<file path="config.mk">
export PLATFORM = ihp-sg13g2
export DESIGN_NAME = iir_frame_sched
export DESIGN_NICKNAME = d
export VERILOG_FILES = /design/src/rtl/iir_frame_sched.sv
export SDC_FILE = /design/constraint.sdc
export NUM_CORES = 1
export LEC_CHECK = 0
export ABC_AREA = 0
export BUFFER_PORTS_ARGS = -buffer_cell sg13g2_buf_2
export CORE_AREA = 35 35 130 133
export CTS_CLUSTER_DIAMETER = 200
export DETAILED_ROUTE_END_ITERATION = 6
export DIE_AREA = 0 0 165 168
export PLACE_DENSITY_LB_ADDON = 0.3
export SYNTH_ARGS = -nofsm -noshare
export SYNTH_HDL_FRONTEND = slang
export SYNTH_SLANG_ARGS = --single-unit
</file>
<file path="constraint.sdc">
create_clock -name clk -period 2.4 [get_ports clk]
set_clock_uncertainty 0.2 [all_clocks]
set_input_delay 0.48 -clock clk [delete_from_list [all_inputs] [get_ports clk]]
set_output_delay 0.48 -clock clk [all_outputs]
set_load 0.01 [all_outputs]
</file>
<file path="src/rtl/iir_frame_sched.sv">
// Frame sequencer for the cascaded-SOS IIR datapath: sample addressing, section enable, settle gating, flush and done.
// Optional watchdog (sticky wdog_err, abandons a stalled frame) is built when IIR_SCHED_WDOG_EN is defined.
module iir_frame_sched #(
   parameter int N_SAMPLES = 2048,
   parameter int ADDR_W    = 11,
   parameter int N_SECT    = 7,
   parameter int SETTLE    = 16,
   parameter int FLUSH_CYC = 64,
   parameter int WDOG_CYC  = 256
) (
   input  logic              clk,
   input  logic              rst_n,
   input  logic              start,
   input  logic              abort,
   input  logic              din_valid,
   input  logic              sect_valid_last,
   output logic [ADDR_W-1:0] addr,
   output logic              pipeline_en,
   output logic              stable_out,
   output logic              data_out_valid,
   output logic [ADDR_W:0]   out_cnt,
   output logic              busy,
   output logic              filter_done
`ifdef IIR_SCHED_WDOG_EN
   ,
   output logic              wdog_err
`endif
);

   typedef enum logic [1:0] {S_IDLE, S_RUN, S_FLUSH, S_DONE} state_t;

   localparam int FL_W = (FLUSH_CYC > 1) ? $clog2(FLUSH_CYC) : 1;
   localparam logic [ADDR_W-1:0] ADDR_LAST  = ADDR_W'(N_SAMPLES - 1);
   localparam logic [ADDR_W:0]   CNT_MAX    = (ADDR_W + 1)'(N_SAMPLES);
   localparam logic [ADDR_W:0]   CNT_SETTLE = (ADDR_W + 1)'(SETTLE);
   localparam logic [FL_W-1:0]   FLUSH_LAST = FL_W'(FLUSH_CYC - 1);

   if (N_SECT < 1 || WDOG_CYC < 1 || (1 << ADDR_W) < N_SAMPLES) begin : g_bad_cfg
      $error("iir_frame_sched: inconsistent parameters");
   end

   state_t            state_q, state_d;
   logic [ADDR_W-1:0] addr_q, addr_d;
   logic [ADDR_W:0]   out_cnt_q, out_cnt_d;
   logic              stable_q, stable_d;
   logic [FL_W-1:0]   flush_cnt_q, flush_cnt_d;
   logic              active;
   logic              accept_start;
   logic              last_in;
   logic              wdog_trip;

   assign active       = (state_q == S_RUN) || (state_q == S_FLUSH);
   assign accept_start = (state_q == S_IDLE) && start && !abort;
   assign last_in      = (state_q == S_RUN) && din_valid && (addr_q == ADDR_LAST);

   always_ff @(posedge clk or negedge rst_n) begin
      if (!rst_n) begin
         state_q     <= S_IDLE;
         addr_q      <= '0;
         out_cnt_q   <= '0;
         stable_q    <= 1'b0;
         flush_cnt_q <= '0;
      end else begin
         state_q     <= state_d;
         addr_q      <= addr_d;
         out_cnt_q   <= out_cnt_d;
         stable_q    <= stable_d;
         flush_cnt_q <= flush_cnt_d;
      end
   end

   always_comb begin
      state_d = state_q;
      unique case (state_q)
         S_IDLE:  if (accept_start) state_d = S_RUN;
         S_RUN: begin
            if (abort || wdog_trip) state_d = S_IDLE;
            else if (last_in)       state_d = S_FLUSH;
         end
         S_FLUSH: begin
            if (abort || wdog_trip) state_d = S_IDLE;
            else if (out_cnt_q == CNT_MAX || flush_cnt_q == FLUSH_LAST) state_d = S_DONE;
         end
         S_DONE:  state_d = S_IDLE;
         default: state_d = S_IDLE;
      endcase
   end

   // Counters freeze on abort/watchdog so the aborted frame's progress stays visible.
   always_comb begin
      addr_d      = addr_q;
      out_cnt_d   = out_cnt_q;
      stable_d    = stable_q;
      flush_cnt_d = flush_cnt_q;
      if (state_q == S_IDLE) begin
         stable_d = 1'b0;
         if (accept_start) begin
            addr_d    = '0;
            out_cnt_d = '0;
         end
      end else if (abort || wdog_trip || state_q == S_DONE) begin
         stable_d = 1'b0;
      end else begin
         if (state_q == S_RUN && din_valid && addr_q != ADDR_LAST) addr_d = addr_q + 1'b1;
         if (sect_valid_last && out_cnt_q != CNT_MAX) begin
            out_cnt_d = out_cnt_q + 1'b1;
            if (out_cnt_d == CNT_SETTLE) stable_d = 1'b1;
         end
         flush_cnt_d = (state_q == S_FLUSH) ? flush_cnt_q + 1'b1 : '0;
      end
   end

   always_comb begin
      pipeline_en    = active;
      busy           = (state_q != S_IDLE);
      filter_done    = (state_q == S_DONE);
      data_out_valid = sect_valid_last && stable_q && active;
   end

   assign addr       = addr_q;
   assign out_cnt    = out_cnt_q;
   assign stable_out = stable_q;

`ifdef IIR_SCHED_WDOG_EN
   localparam int WD_W = $clog2(WDOG_CYC + 1);
   localparam logic [WD_W-1:0] WDOG_LAST = WD_W'(WDOG_CYC - 1);

   logic [WD_W-1:0] wdog_cnt_q, wdog_cnt_d;
   logic            wdog_err_q, wdog_err_d;

   // Trip on the cycle the idle-output count would reach WDOG_CYC.
   assign wdog_trip = active && !sect_valid_last && (wdog_cnt_q == WDOG_LAST);

   always_comb begin
      wdog_cnt_d = (!active || sect_valid_last) ? '0 : wdog_cnt_q + 1'b1;
      wdog_err_d = wdog_err_q;
      if (wdog_trip)         wdog_err_d = 1'b1;
      else if (accept_start) wdog_err_d = 1'b0;
   end

   always_ff @(posedge clk or negedge rst_n) begin
      if (!rst_n) begin
         wdog_cnt_q <= '0;
         wdog_err_q <= 1'b0;
      end else begin
         wdog_cnt_q <= wdog_cnt_d;
         wdog_err_q <= wdog_err_d;
      end
   end

   assign wdog_err = wdog_err_q;
`else
   assign wdog_trip = 1'b0;
`endif

endmodule

</file>
<file path="ihp-sg13g2_excerpts/config.mk">
# Some lines of ihp-sg13g2/config.mk
# A value set with ?= is a default, which the design's own settings replace.
export DONT_USE_CELLS += \
sg13g2_lgcp_1 \
sg13g2_sighold \
sg13g2_slgcp_1 \
sg13g2_dfrbp_2
export IO_PLACER_V ?= Metal2
export IO_PLACER_H ?= Metal3
export CORE_MARGIN ?= 17.5
export PLACE_DENSITY ?= 0.65
export MIN_ROUTING_LAYER    ?= Metal2
export MAX_ROUTING_LAYER    ?= Metal5
</file>
<file path="ihp-sg13g2_excerpts/tech.lef">
# Some lines of ihp-sg13g2/lef/sg13g2_tech.lef
LAYER Metal1
  TYPE ROUTING ;
  DIRECTION HORIZONTAL ;
  PITCH 0.42 ;
  WIDTH 0.16 ;
END Metal1
LAYER Metal2
  TYPE ROUTING ;
  DIRECTION VERTICAL ;
  PITCH 0.48 ;
  WIDTH 0.20 ;
END Metal2
LAYER Metal3
  TYPE ROUTING ;
  DIRECTION HORIZONTAL ;
  PITCH 0.42 ;
  WIDTH 0.20 ;
END Metal3
LAYER Metal4
  TYPE ROUTING ;
  DIRECTION VERTICAL ;
  PITCH 0.48 ;
  WIDTH 0.20 ;
END Metal4
LAYER Metal5
  TYPE ROUTING ;
  DIRECTION HORIZONTAL ;
  PITCH 0.42 ;
  WIDTH 0.20 ;
END Metal5
# Some lines of ihp-sg13g2/lef/sg13g2_stdcell.lef
SITE CoreSite
  CLASS CORE ;
  SIZE 0.48 BY 3.78 ;
END CoreSite
</file>
<file path="ihp-sg13g2_excerpts/setRC.tcl">
# Some lines of ihp-sg13g2/setRC.tcl
# Resistance in kohm and capacitance in pF, per um of wire. Final timing uses extracted values instead.
set_layer_rc -layer Metal2 -resistance 2.53519E-03 -capacitance 1.69121E-04
set_layer_rc -layer Metal3 -resistance 1.54329E-03 -capacitance 1.82832E-04
set_layer_rc -layer Metal4 -resistance 6.31424E-04 -capacitance 1.66454E-04
set_layer_rc -layer Metal5 -resistance 6.84051E-04 -capacitance 8.57431E-05
set_wire_rc -signal -resistance 2.07259E-03 -capacitance 1.73072E-04
set_wire_rc -clock -resistance 2.48603E-03 -capacitance 1.44812E-04
</file>
<file path="ihp-sg13g2_excerpts/cells.lib">
/* An excerpt, not the whole library; the values are those that the flow read. It holds, for a
   selection of cell families, the type with the most total area after synthesis of the first run.
   Some cells of the worst setup path after synthesis of the first run are included. Delay tables
   are given for some arcs of that path, cut to the rows and columns near its slews and loads. Of an
   arc's conditions, only those that set its delay on the path are kept. Everything else is left
   out. */
/* ihp-sg13g2/lib/sg13g2_stdcell_typ_1p20V_25C.lib */
library (sg13g2_stdcell_typ_1p20V_25C) {
  delay_model : table_lookup;
  capacitive_load_unit (1,pf);
  leakage_power_unit : "1pW";
  time_unit : "1ns";
  voltage_unit : "1V";
  nom_temperature : 25;
  nom_voltage : 1.2;
  operating_conditions (sg13g2_stdcell_typ_1p20V_25C) {
    process : 1;
    temperature : 25;
    voltage : 1.2;
  }
  lu_table_template (TIMING_DELAY_7x7ds1) {
    variable_1 : input_net_transition;
    variable_2 : total_output_net_capacitance;
  }
  cell (sg13g2_a21o_1) {
    area : 12.7008;
    pin (X) {
      direction : "output";
      function : "((A1*A2)+B1)";
      timing () {
        related_pin : "B1";
        timing_sense : positive_unate;
        timing_type : combinational;
        when : "(A1 * !A2)";
        cell_fall (TIMING_DELAY_7x7ds1) {
          index_1 ("0.0186, 0.0966, 0.174");
          index_2 ("0.001, 0.0234, 0.039");
          values ( \
            "0.0901402, 0.154753, 0.190701", \
            "0.12255, 0.187535, 0.223801", \
            "0.146158, 0.212662, 0.249121" \
          );
        }
      }
    }
    pin (A1) {
      direction : "input";
      capacitance : 0.00271758;
      rise_capacitance : 0.00270998;
      fall_capacitance : 0.00272519;
    }
    pin (A2) {
      direction : "input";
      capacitance : 0.00280734;
      rise_capacitance : 0.00285139;
      fall_capacitance : 0.00276328;
    }
    pin (B1) {
      direction : "input";
      capacitance : 0.00263163;
      rise_capacitance : 0.00269596;
      fall_capacitance : 0.00256731;
    }
  }
  cell (sg13g2_a21oi_1) {
    area : 9.072;
    cell_leakage_power : 114.477;
    pin (Y) {
      direction : "output";
      function : "!((A1*A2)+B1)";
    }
    pin (A1) {
      direction : "input";
      capacitance : 0.00301392;
      rise_capacitance : 0.00298592;
      fall_capacitance : 0.00304192;
    }
    pin (A2) {
      direction : "input";
      capacitance : 0.00304949;
      rise_capacitance : 0.00309582;
      fall_capacitance : 0.00300316;
    }
    pin (B1) {
      direction : "input";
      capacitance : 0.00287829;
      rise_capacitance : 0.0029488;
      fall_capacitance : 0.00280779;
    }
  }
  cell (sg13g2_buf_2) {
    area : 9.072;
    pin (X) {
      direction : "output";
      function : "A";
      timing () {
        related_pin : "A";
        timing_sense : positive_unate;
        timing_type : combinational;
        cell_fall (TIMING_DELAY_7x7ds1) {
          index_1 ("0.0186, 0.0966, 0.174");
          index_2 ("0.001, 0.0468, 0.078");
          values ( \
            "0.0610477, 0.122568, 0.157706", \
            "0.0973287, 0.160149, 0.195372", \
            "0.121182, 0.185907, 0.221283" \
          );
        }
      }
    }
    pin (A) {
      direction : "input";
      capacitance : 0.00261926;
      rise_capacitance : 0.002663;
      fall_capacitance : 0.00257552;
    }
  }
  cell (sg13g2_buf_4) {
    area : 14.5152;
    pin (X) {
      direction : "output";
      function : "A";
      timing () {
        related_pin : "A";
        timing_sense : positive_unate;
        timing_type : combinational;
        cell_fall (TIMING_DELAY_7x7ds1) {
          index_1 ("0.0186, 0.0966");
          index_2 ("0.001, 0.0936, 0.156");
          values ( \
            "0.0624446, 0.126646, 0.162059", \
            "0.0998451, 0.165055, 0.200625" \
          );
        }
      }
    }
    pin (A) {
      direction : "input";
      capacitance : 0.00370215;
      rise_capacitance : 0.0038592;
      fall_capacitance : 0.00354511;
    }
  }
  cell (sg13g2_dfrbpq_1) {
    area : 48.9888;
    cell_leakage_power : 510.516;
    pin (Q) {
      direction : "output";
      function : "IQ";
    }
    pin (CLK) {
      direction : "input";
      capacitance : 0.00276968;
      rise_capacitance : 0.00296935;
      fall_capacitance : 0.00253673;
    }
    pin (D) {
      direction : "input";
      capacitance : 0.00141962;
      rise_capacitance : 0.00140953;
      fall_capacitance : 0.00142972;
    }
    pin (RESET_B) {
      direction : "input";
      capacitance : 0.00508666;
      rise_capacitance : 0.00509659;
      fall_capacitance : 0.00507838;
    }
    ff (IQ,IQN) {
      clear : "RESET_B'";
      clocked_on : "CLK";
      next_state : "D";
    }
  }
  cell (sg13g2_inv_1) {
    area : 5.4432;
    cell_leakage_power : 63.0032;
    pin (Y) {
      direction : "output";
      function : "!(A)";
    }
    pin (A) {
      direction : "input";
      capacitance : 0.00286745;
      rise_capacitance : 0.0029192;
      fall_capacitance : 0.00281571;
    }
  }
  cell (sg13g2_nand2_1) {
    area : 7.2576;
    cell_leakage_power : 81.2456;
    pin (Y) {
      direction : "output";
      function : "!(A*B)";
    }
    pin (A) {
      direction : "input";
      capacitance : 0.00288593;
      rise_capacitance : 0.00292764;
      fall_capacitance : 0.00284422;
    }
    pin (B) {
      direction : "input";
      capacitance : 0.00297812;
      rise_capacitance : 0.00309603;
      fall_capacitance : 0.0028602;
    }
  }
  cell (sg13g2_nor2b_1) {
    area : 9.072;
    pin (Y) {
      direction : "output";
      function : "!(A+!B_N)";
      timing () {
        related_pin : "A";
        timing_sense : negative_unate;
        timing_type : combinational;
        cell_rise (TIMING_DELAY_7x7ds1) {
          index_1 ("0.0186, 0.0966");
          index_2 ("0.001, 0.0234");
          values ( \
            "0.035322, 0.168088", \
            "0.0582541, 0.20336" \
          );
        }
      }
    }
    pin (A) {
      direction : "input";
      capacitance : 0.00292348;
      rise_capacitance : 0.00299738;
      fall_capacitance : 0.00284958;
    }
    pin (B_N) {
      direction : "input";
      capacitance : 0.00226593;
      rise_capacitance : 0.00229613;
      fall_capacitance : 0.00223574;
    }
  }
  cell (sg13g2_o21ai_1) {
    area : 9.072;
    cell_leakage_power : 126.64;
    pin (Y) {
      direction : "output";
      function : "!((A1+A2)*B1)";
      timing () {
        related_pin : "A1";
        timing_sense : negative_unate;
        timing_type : combinational;
        cell_rise (TIMING_DELAY_7x7ds1) {
          index_1 ("0.0186, 0.0966");
          index_2 ("0.001, 0.0234");
          values ( \
            "0.0668415, 0.223627", \
            "0.0953483, 0.256032" \
          );
        }
      }
      timing () {
        related_pin : "B1";
        timing_sense : negative_unate;
        timing_type : combinational;
        when : "(!A1 * A2)";
        cell_fall (TIMING_DELAY_7x7ds1) {
          index_1 ("0.0186, 0.0966");
          index_2 ("0.001, 0.0234");
          values ( \
            "0.0305325, 0.125421", \
            "0.0513187, 0.164905" \
          );
        }
      }
    }
    pin (A1) {
      direction : "input";
      capacitance : 0.00337155;
      rise_capacitance : 0.00346418;
      fall_capacitance : 0.00327892;
    }
    pin (A2) {
      direction : "input";
      capacitance : 0.0033406;
      rise_capacitance : 0.00352754;
      fall_capacitance : 0.00315366;
    }
    pin (B1) {
      direction : "input";
      capacitance : 0.00320963;
      rise_capacitance : 0.00329962;
      fall_capacitance : 0.00311964;
    }
  }
}
</file>
======== Yosys cells after proc, flatten, opt, wreduce, memory -nomap -nowiden ========
Cells that the tools add are included.
word-level totals
  register bits ........................... 32
  latch bits .............................. 0
  memory bits (writable) .................. 0
  memory bits (read-only) ................. 0
  input port bits ......................... 6
  output and inout bits ................... 28
  word-level logic and storage cells ...... 65
  memories kept ........................... 0
cells by class
  add/subtract/negate cells ............... 3
  multiply operators ...................... 0
  divide/modulo/power cells ............... 0
  $lt $le $gt $ge ......................... 0
  equal/unequal tests ..................... 13
  shifts and indexed selects .............. 0
  mux-type cells .......................... 19
  bitwise operators ....................... 2
  reductions and logical operators ........ 23
operators by type and width
  cell                   number
  $mux 12                4
  $mux 11                4
  $add 12x1->12 const B  1
  $eq 12x12->1 const B   1
  $eq 12x5->1 const B    1
  $ne 12x12->1 const B   1
  $add 11x1->11 const B  1
  $eq 11x11->1 const B   1
  $ne 11x11->1 const B   1
  $mux 2                 5
  $reduce_and 3->1       3
  $logic_and 1x1->1      8
  $pmux 2 s4             1
  $add 6x1->6 const B    1
  $eq 6x6->1 const B     1
  $mux 6                 1
  $reduce_bool 2->1      3
  $reduce_bool 3->1      2
  $eq 2x2->1 const B     2
  $mux 1                 4
  $ne 2x2->1 const B     2
  $reduce_and 2->1       2
  $logic_or 1x1->1       3
  $ne 3x2->1 const B     1
  5 further kinds        6

======== Logic depth before layout (Yosys ltp) ========
Gate-level depths: netlist of the first run.
  depth after elaboration ................. 6
  depth in mapped cells ................... 7
  depth with buffers taken out ............ 5

======== Worst setup path after synthesis of the first run ========
No wires, ideal clock.
  kind .................................... input-to-reg
  from .................................... input port abort
  to ...................................... register addr_q[8] (netlist: addr[8])
  library setup time ...................... 0.125 ns
  arrival time ............................ 1.120 ns
  data required time ...................... 2.075 ns
  slack ................................... 0.955 ns
  cell stages on the path ................. 7
  path buffers ............................ 2
  cells stage by stage .................... buf_2 nor2b_1 a22oi_1 a21o_1 buf_4 o21ai_1 o21ai_1
on the way
  longest elaborated chain between the ends .. 4
  elaborated cells between the ends (all ways) .. 6
  those cells by class .................... eq/ne: 2; reduce/logical: 4
ends and longest elaborated chain
  item                            RTL line  source
  start, declared                 14        input logic abort,
  $logic_not 1->1                 53        assign accept_start = (state_q == S_IDLE) && start && !abort;
  $logic_and 1x1->1               53
  $ne 2x2->1 (no line)            -
  $reduce_and 3->1 (no line) (*)  -
  end signal, assigned            65        addr_q <= addr_d;
  end, declared                   43        logic [ADDR_W-1:0] addr_q, addr_d;
Every way passes the cells marked *; elsewhere a longest branch is shown, timed or not.
A chain may end at the register's enable or synchronous reset.

======== Worst setup path in the final report of the first run ========
  from .................................... register state_q[1]
  to ...................................... output port busy
on the way
  longest elaborated chain between the ends .. 1
ends and longest elaborated chain
  item                    RTL line  source
  start, declared         42        state_t state_q, state_d;
  start signal, assigned  64        state_q <= state_d;
  $reduce_bool 2->1       115       busy = (state_q != S_IDLE);
  end, declared           22        output logic busy,
No other way between the ends.

======== The excerpt's cells in the synthesized netlist of the first run ========
cells by type
  library cell      number  area of all instances (µm²)
  dfrbpq_1          32      1567.6
  o21ai_1           35      317.5
  a21oi_1           33      299.4
  inv_1             26      141.5
  nand2_1           15      108.9
  a21o_1            6       76.2
  buf_4             2       29.0
  nor2b_1           3       27.2
  buf_2             2       18.1
  other types (20)  86      896.0
  all cells         240     3481.5

======== Cell delays on the worst setup path before layout of the first run ========
No wires, ideal clock.
launch
  kind .................................... input-to-reg
  input arrival ........................... 0.4800 ns
arc by arc
  library cell  arc      edge in and out  slew at the input (ns)  fanout  output load (pF)  cell delay (ns)  arrival at the output (ns)
  buf_2         A -> X   fall -> fall     0.0000                  10      0.0301            0.0912           0.5712
  nor2b_1       A -> Y   fall -> rise     0.0574                  3       0.0117            0.1132           0.6844
  a22oi_1       B1 -> Y  rise -> fall     0.1186                  2       0.0054            0.0909           0.7753
  a21o_1        B1 -> X  fall -> fall     0.0845                  1       0.0036            0.1249           0.9002
  buf_4         A -> X   fall -> fall     0.0300                  8       0.0242            0.0840           0.9842
  o21ai_1       A1 -> Y  fall -> rise     0.0336                  1       0.0033            0.0885           1.0727
  o21ai_1       B1 -> Y  rise -> fall     0.0749                  1       0.0014            0.0476           1.1203
at the end point
  arrival time ............................ 1.1203 ns
  data required time ...................... 2.0752 ns
  slack ................................... 0.9549 ns

==> results of run 1 <==
[metal layers]
layer	part of all wire, %	track usage, %
Metal5	0	0
Metal4	2.4	0
Metal3	42	5.51
Metal2	56	10.1
[through the flow]
stage | area (µm²) | utilization (%)
final | 3880 | 43.4
after global routing | 3880 | 43.4
after CTS | 3880 | 43.4
after detailed placement | 3750 | 42.0
after global placement | 3750 | 42.0
after floorplan | 3480 | -
[state kept, by name (all words and copies together), names as in the netlist]
name and count:
addr 11, flush_cnt_q 6, state_q 2, out_cnt 12, stable_out 1
[area by class of cell]
class                      instances  area [µm²]  area share [%]
multi-input combinational        171        1630            41.9
sequential                        32        1570            40.4
timing repair buffer              49         415            10.7
inverter                          26         142            3.65
clock buffer                       9         131            3.37
[cells in the mapped netlist, types with 4 or more instances]
cell / n / area share (%)
nand4_1: 8 / 2.5
a21o_1: 6 / 2.2
inv_1: 26 / 4.1
a21oi_1: 33 / 8.6
and4_1: 4 / 1.7
or2_1: 4 / 1.0
a22oi_1: 8 / 2.5
nand2_1: 15 / 3.1
dfrbpq_1: 32 / 45
buf_1: 4 / 0.83
nor4_1: 4 / 1.3
nor2_1: 14 / 2.9
nand3_1: 12 / 3.1
and2_1: 6 / 1.6
nor3_1: 8 / 2.1
o21ai_1: 35 / 9.1
[cell usage in the layout, fill, tap and decap left out]
master / count
and4_1: 4
or4_1: 1
nor2_1: 14
nor4_1: 4
nand2_2: 1
nand3_1: 12
buf_1: 16
a22oi_1: 8
dfrbpq_1: 32
or2_1: 4
nand4_1: 8
nor2b_1: 3
nand3b_1: 1
and2_1: 6
buf_2: 33
xor2_1: 1
a21oi_1: 33
a21o_2: 1
a21o_1: 6
nor3_1: 8
nor2_2: 1
and3_1: 2
a221oi_1: 2
a21oi_2: 1
buf_4: 9
o21ai_1: 35
nand2_1: 15
inv_1: 26
[cell families after synthesis]
| kind of cell | synth area share, % |
|---|---|
| simple gates | 22.2 |
| xor+xnor | 0.417 |
| compound gates | 24.1 |
| buf+inv | 8.29 |
| flops | 45.0 |
[worst reg2reg max path: stages, from the launching register on]
cell	delay, ps
dfrbpq_1	240
nor4_1	190
and3_1	180
a21oi_2	140
a21o_2	190
buf_1	160
o21ai_1	120
[final timing paths]
kind,start,to,slack [ps]
max reg2reg,out_cnt[1]$_DFFE_PN0P_,out_cnt[6]$_DFFE_PN0P_,850
max,state_q[1]$_DFFE_PN0P_,busy,770
min in group asynchronous,rst_n,addr[5]$_DFFE_PN0P_,310
max in group asynchronous,rst_n,out_cnt[2]$_DFFE_PN0P_,1240
min,addr[6]$_DFFE_PN0P_,addr[6]$_DFFE_PN0P_,120
min reg2reg,addr[6]$_DFFE_PN0P_,addr[6]$_DFFE_PN0P_,120
[where the power goes]
| part | internal (W) | total (W) | switching (W) |
|---|---|---|---|
| combinational | 0.000101 | 0.000242 | 0.000140 |
| sequential | 0.000842 | 0.000914 | 0.0000722 |
| clock | 0.000137 | 0.000257 | 0.000120 |
==> results.md, run 1 <==
* Status: finished clean
* Initial cell density of the core at 39.0%
* Min Tclk post-route at 1630 ps
* 1st-pass router iterations at 4
* Req. time, crit path at 1720 ps
* Num CTS Buffers at 9
* Clock root buffer: buf_4
* Worst hold-check path type: flip-flop to flip-flop
* PortBufs at 33
* N_diodes at 0
* Largest net degree at the start of global routing at 9
* P per Cell Area at 364 nW/µm²
* Hold depth at 1
* H-tree level count at 3
* Post-CTS sizing at 0
* CTS clk-pin slew, worst paths at 40 ps
* Critical path class: flip-flop to output pin
* GRT Util Overall at 3.80%
* Fin. max-slew vios at 0
* Final setup vio count at 0
* DRC at 0
* Max_cap viols at 0
* Worst skew pair latency at 220 ps
* Sequential share of the synthesized area at 45.0%
* Leakage at 327 nW
* Total congestion overflow at 0
* Slew @ Worst Pin at 229 ps
* Max-fanout violation count at 0
* Area grow syn2layout at 11.5%
* Initial antenna violation count at 0
* Final WL at 7490 µm
* Syn avg cell area at 14.5 µm²
* Post-route setup slack at 770 ps
* Cells after Synth at 240
* Post-CTS Setup Inserts at 0
* Critical path endpoint category: output pin
* CP max-delay cell: dfrbpq_1
* TritonCTS clock tree: done
* N_taps at 0
* Die Width at 165 µm
* Fillers at 570
* Post-synthesis cell type count at 29
* Final nets at 295
* Top_reg_cell synth: dfrbpq_1
* Total power at 0.00141 W
* Non-filler cells, final at 287
* Rel. slew slack at 90.9%
* Dpl ws at 663 ps
* Total vias in the final route at 1852
* Hold Buf Count CTS at 0
* Register bit total from synthesis at 32
* Vias in the first global route at 1812
* Clk sink count at 32
* Die Span Y at 168 µm
* Detailed Place HPWL at 5780 µm
* Share of cells above drive strength 1 at 16.0%
* Synthesized area at 3480 µm²
* Crit path launch type: flip-flop
* Core Area at 8940 µm²
* Buf/Inv on CP at 2
* Wl on Metal2 at 4180 µm
* I/O pins at 34
* Maximum VDD drop at 3.00 mV
* Final worst-path cycle share at 67.9%
* Longest Clk Path Bufs at 2
* Wirelength per Cell at 26.1 µm
* Worst EP arrival at 950 ps
* Dpl cells at 278
* First-iteration detailed-routing DRC count at 126
* Antenna-violating nets left at 0
* Post-Syn Nets at 246
* YS warnings at 1
* Fmax at 0.613 GHz
* Metal4 WL at 182 µm
* Reg2Reg Depth at 6
* First-pass GRT wire length at 11700 µm
* TNS Setup at 0 ps
* Max FO, Critical Path at 8
* WHS at 115 ps
* Slowest stage delay, CP at 220 ps
* Metal3 routed WL at 3130 µm
* DIE AREA at 27700 µm²
* Crit path cell chain: nor2_2 > inv_1 > buf_2
* Delay-heaviest family, CP: buffers and inverters
* Final Hold Viols at 0
* Gpl congestion at 0.492
* Row cnt at 25
* Unrepaired setup endpoints after global routing: no
* Via-to-Cell Ratio at 6.45
* Levels on crit path at 3
No activity file was read; power rests on OpenSTA's default activity.
==> run 2: changes to the inputs <==
clock period = 1.6 ns   (was 2.4 ns; I/O delays follow)
==> results.md, run 2 (same netlist as run 1, synthesis figures left out) <==
* DIE AREA at 27700 µm² (unchanged)
* Worst hold-check path type: input port to flip-flop
* WHS at 105 ps (-10.0 ps)
* Delay-heaviest family, CP: buffers and inverters
* Clk sink count at 32 (unchanged)
* Largest net degree at the start of global routing at 9 (unchanged)
* Fillers at 573 (+0.53%)
* Crit path cell chain: buf_1 > inv_1 > nor2_1 > buf_2
* Post-CTS sizing at 0 (unchanged)
* CP max-delay cell: dfrbpq_1
* Placed cell area at 3810 µm² (+1.5%)
* Final instance area at 3940 µm² (+1.4%)
* Worst setup path startpoint: state_q[1]$_DFFE_PN0P_
* Crit path launch type: flip-flop
* Wirelength per Cell at 25.6 µm (-1.9%)
* Reg2Reg Depth at 7 (+1)
* Share of cells above drive strength 1 at 16.7% (+0.64 points)
* Area grow syn2layout at 13.1%
* Max reg flops at 12 (unchanged)
* Total congestion overflow at 0 (unchanged)
* Vias in the first global route at 1853 (+2.3%)
* H-tree level count at 3 (unchanged)
* Total vias in the final route at 1893 (+2.2%)
* I/O pins at 34 (unchanged)
* Worst EP arrival at 950 ps (about the same)
* RR Startpoint: out_cnt[1]$_DFFE_PN0P_
* Post-CTS Setup Inserts at 0 (unchanged)
* Most common cell after layout, fill and taps aside: buf_2
* Max FO, Critical Path at 8 (unchanged)
* DRC at 0 (unchanged)
* Row cnt at 25 (unchanged)
* Antenna-violating nets left at 0 (unchanged)
* Rel. slew slack at 90.4% (-0.50 points)
* GRT Util Overall at 3.79% (-0.014 points)
* First-iteration detailed-routing DRC count at 133 (+5.6%)
* Die Width at 165 µm (unchanged)
* 1st-pass router iterations at 4 (unchanged)
* P per Cell Area at 539 nW/µm² (+48%)
* Max_cap viols at 0 (unchanged)
* Final WL at 7530 µm (+0.48%)
* Fmax at 0.678 GHz
* Total power at 0.00212 W (+50%)
* Buf/Inv on CP at 3 (+1)
* Final core utilization at 44.1% (+0.63 points)
* Detailed Place HPWL at 5750 µm (-0.44%)
* Unrepaired setup endpoints after global routing: no
* TritonCTS clock tree: done
* Initial antenna violation count at 0 (unchanged)
* Wl on Metal2 at 4230 µm (+1.3%)
* Initial cell density of the core at 39.0% (unchanged)
* Status: finished clean
* Most frequent cells in the layout: buf_2, o21ai_1, a21oi_1, dfrbpq_1, inv_1
* Levels on crit path at 4 (+1)
* Leakage at 323 nW (-1.1%)
* Worst skew pair latency at 220 ps (about the same)
* Metal3 routed WL at 3180 µm (+1.5%)
* Hold depth at 3 (+2)
* Via-to-Cell Ratio at 6.44 (-0.22%)
* Min Tclk post-route at 1470 ps
* CTS clk-pin slew, worst paths at 40 ps (about the same)
* Req. time, crit path at 1080 ps (-640 ps)
* Fin. max-slew vios at 0 (unchanged)
* N_taps at 0 (unchanged)
* Die Span Y at 168 µm (unchanged)
* Metal4 WL at 117 µm (-36%)
* Num CTS Buffers at 9 (unchanged)
* DR top layer: Metal4
* TNS Setup at 0 ps (unchanged)
* Longest Clk Path Bufs at 2 (unchanged)
* PortBufs at 33 (unchanged)
* Clock root buffer: buf_4
* Slew @ Worst Pin at 242 ps (+12.5 ps)
* Max-fanout violation count at 0 (unchanged)
* N_diodes at 0 (unchanged)
* Critical path endpoint category: output pin
* Final Hold Viols at 0 (unchanged)
* Critical path class: flip-flop to output pin
* Hold Buf Count CTS at 0 (unchanged)
* Core Area at 8940 µm² (unchanged)
* Maximum VDD drop at 3.68 mV (+22%)
* Slowest stage delay, CP at 220 ps (about the same)
* Final setup vio count at 0 (unchanged)
* Final nets at 302 (+2.4%)
* Gpl congestion at 0.492 (about the same)
* First-pass GRT wire length at 11700 µm (-0.55%)
* Hold Path Origin: sect_valid_last
* Final worst-path cycle share at 92.1%
run 2: final timing paths:
kind / endpoint / slack [ps]
worst min-delay path: stable_out$_DFFE_PN0P_ / 110
worst min register to register: addr[6]$_DFFE_PN0P_ / 120
worst max-delay path: filter_done / 130
worst max register to register: out_cnt[2]$_DFFE_PN0P_ / 220
max in group asynchronous: out_cnt[0]$_DFFE_PN0P_ / 740
min in group asynchronous: flush_cnt_q[0]$_DFFE_PN0P_ / 150
run 2: layout make-up:
| cell class | instances | area [µm²] | share of cell area (%) |
|---|---|---|---|
| clock buffers | 9 | 131 | 3.32 |
| inverters | 26 | 142 | 3.59 |
| multi-input cells | 171 | 1630 | 41.3 |
| flip-flops and latches | 32 | 1570 | 39.8 |
| repair buffers | 56 | 472 | 12.0 |
run 2: routing by layer:
layer   GRT usage [%]  vias up
Metal1              -      989
Metal2           9.70      876
Metal3           5.82       28
Metal4              0        0
Metal5              0        -
run 2: report_power, final:
| group | switching, W | internal (W) | total, W |
|---|---|---|---|
| sequential | 0.000106 | 0.00126 | 0.00137 |
| clock | 0.000178 | 0.000205 | 0.000384 |
| combinational | 0.000214 | 0.000156 | 0.000370 |
| total | 0.000499 | 0.00162 | 0.00212 |
run 2: worst min-delay path, cell delays in order:
cell      delay, ps
buf_2            70
nand3_1          40
a221oi_1         60
run 2: through the flow:
| stage | std cells | setup slack (ps) |
|---|---|---|
| finish | 294 | 126 |
| global placement | 285 | 174 |
| floorplan | 240 | 315 |
| global route | 294 | 24.5 |
| detailed placement | 285 | 180 |
| CTS | 294 | 108 |
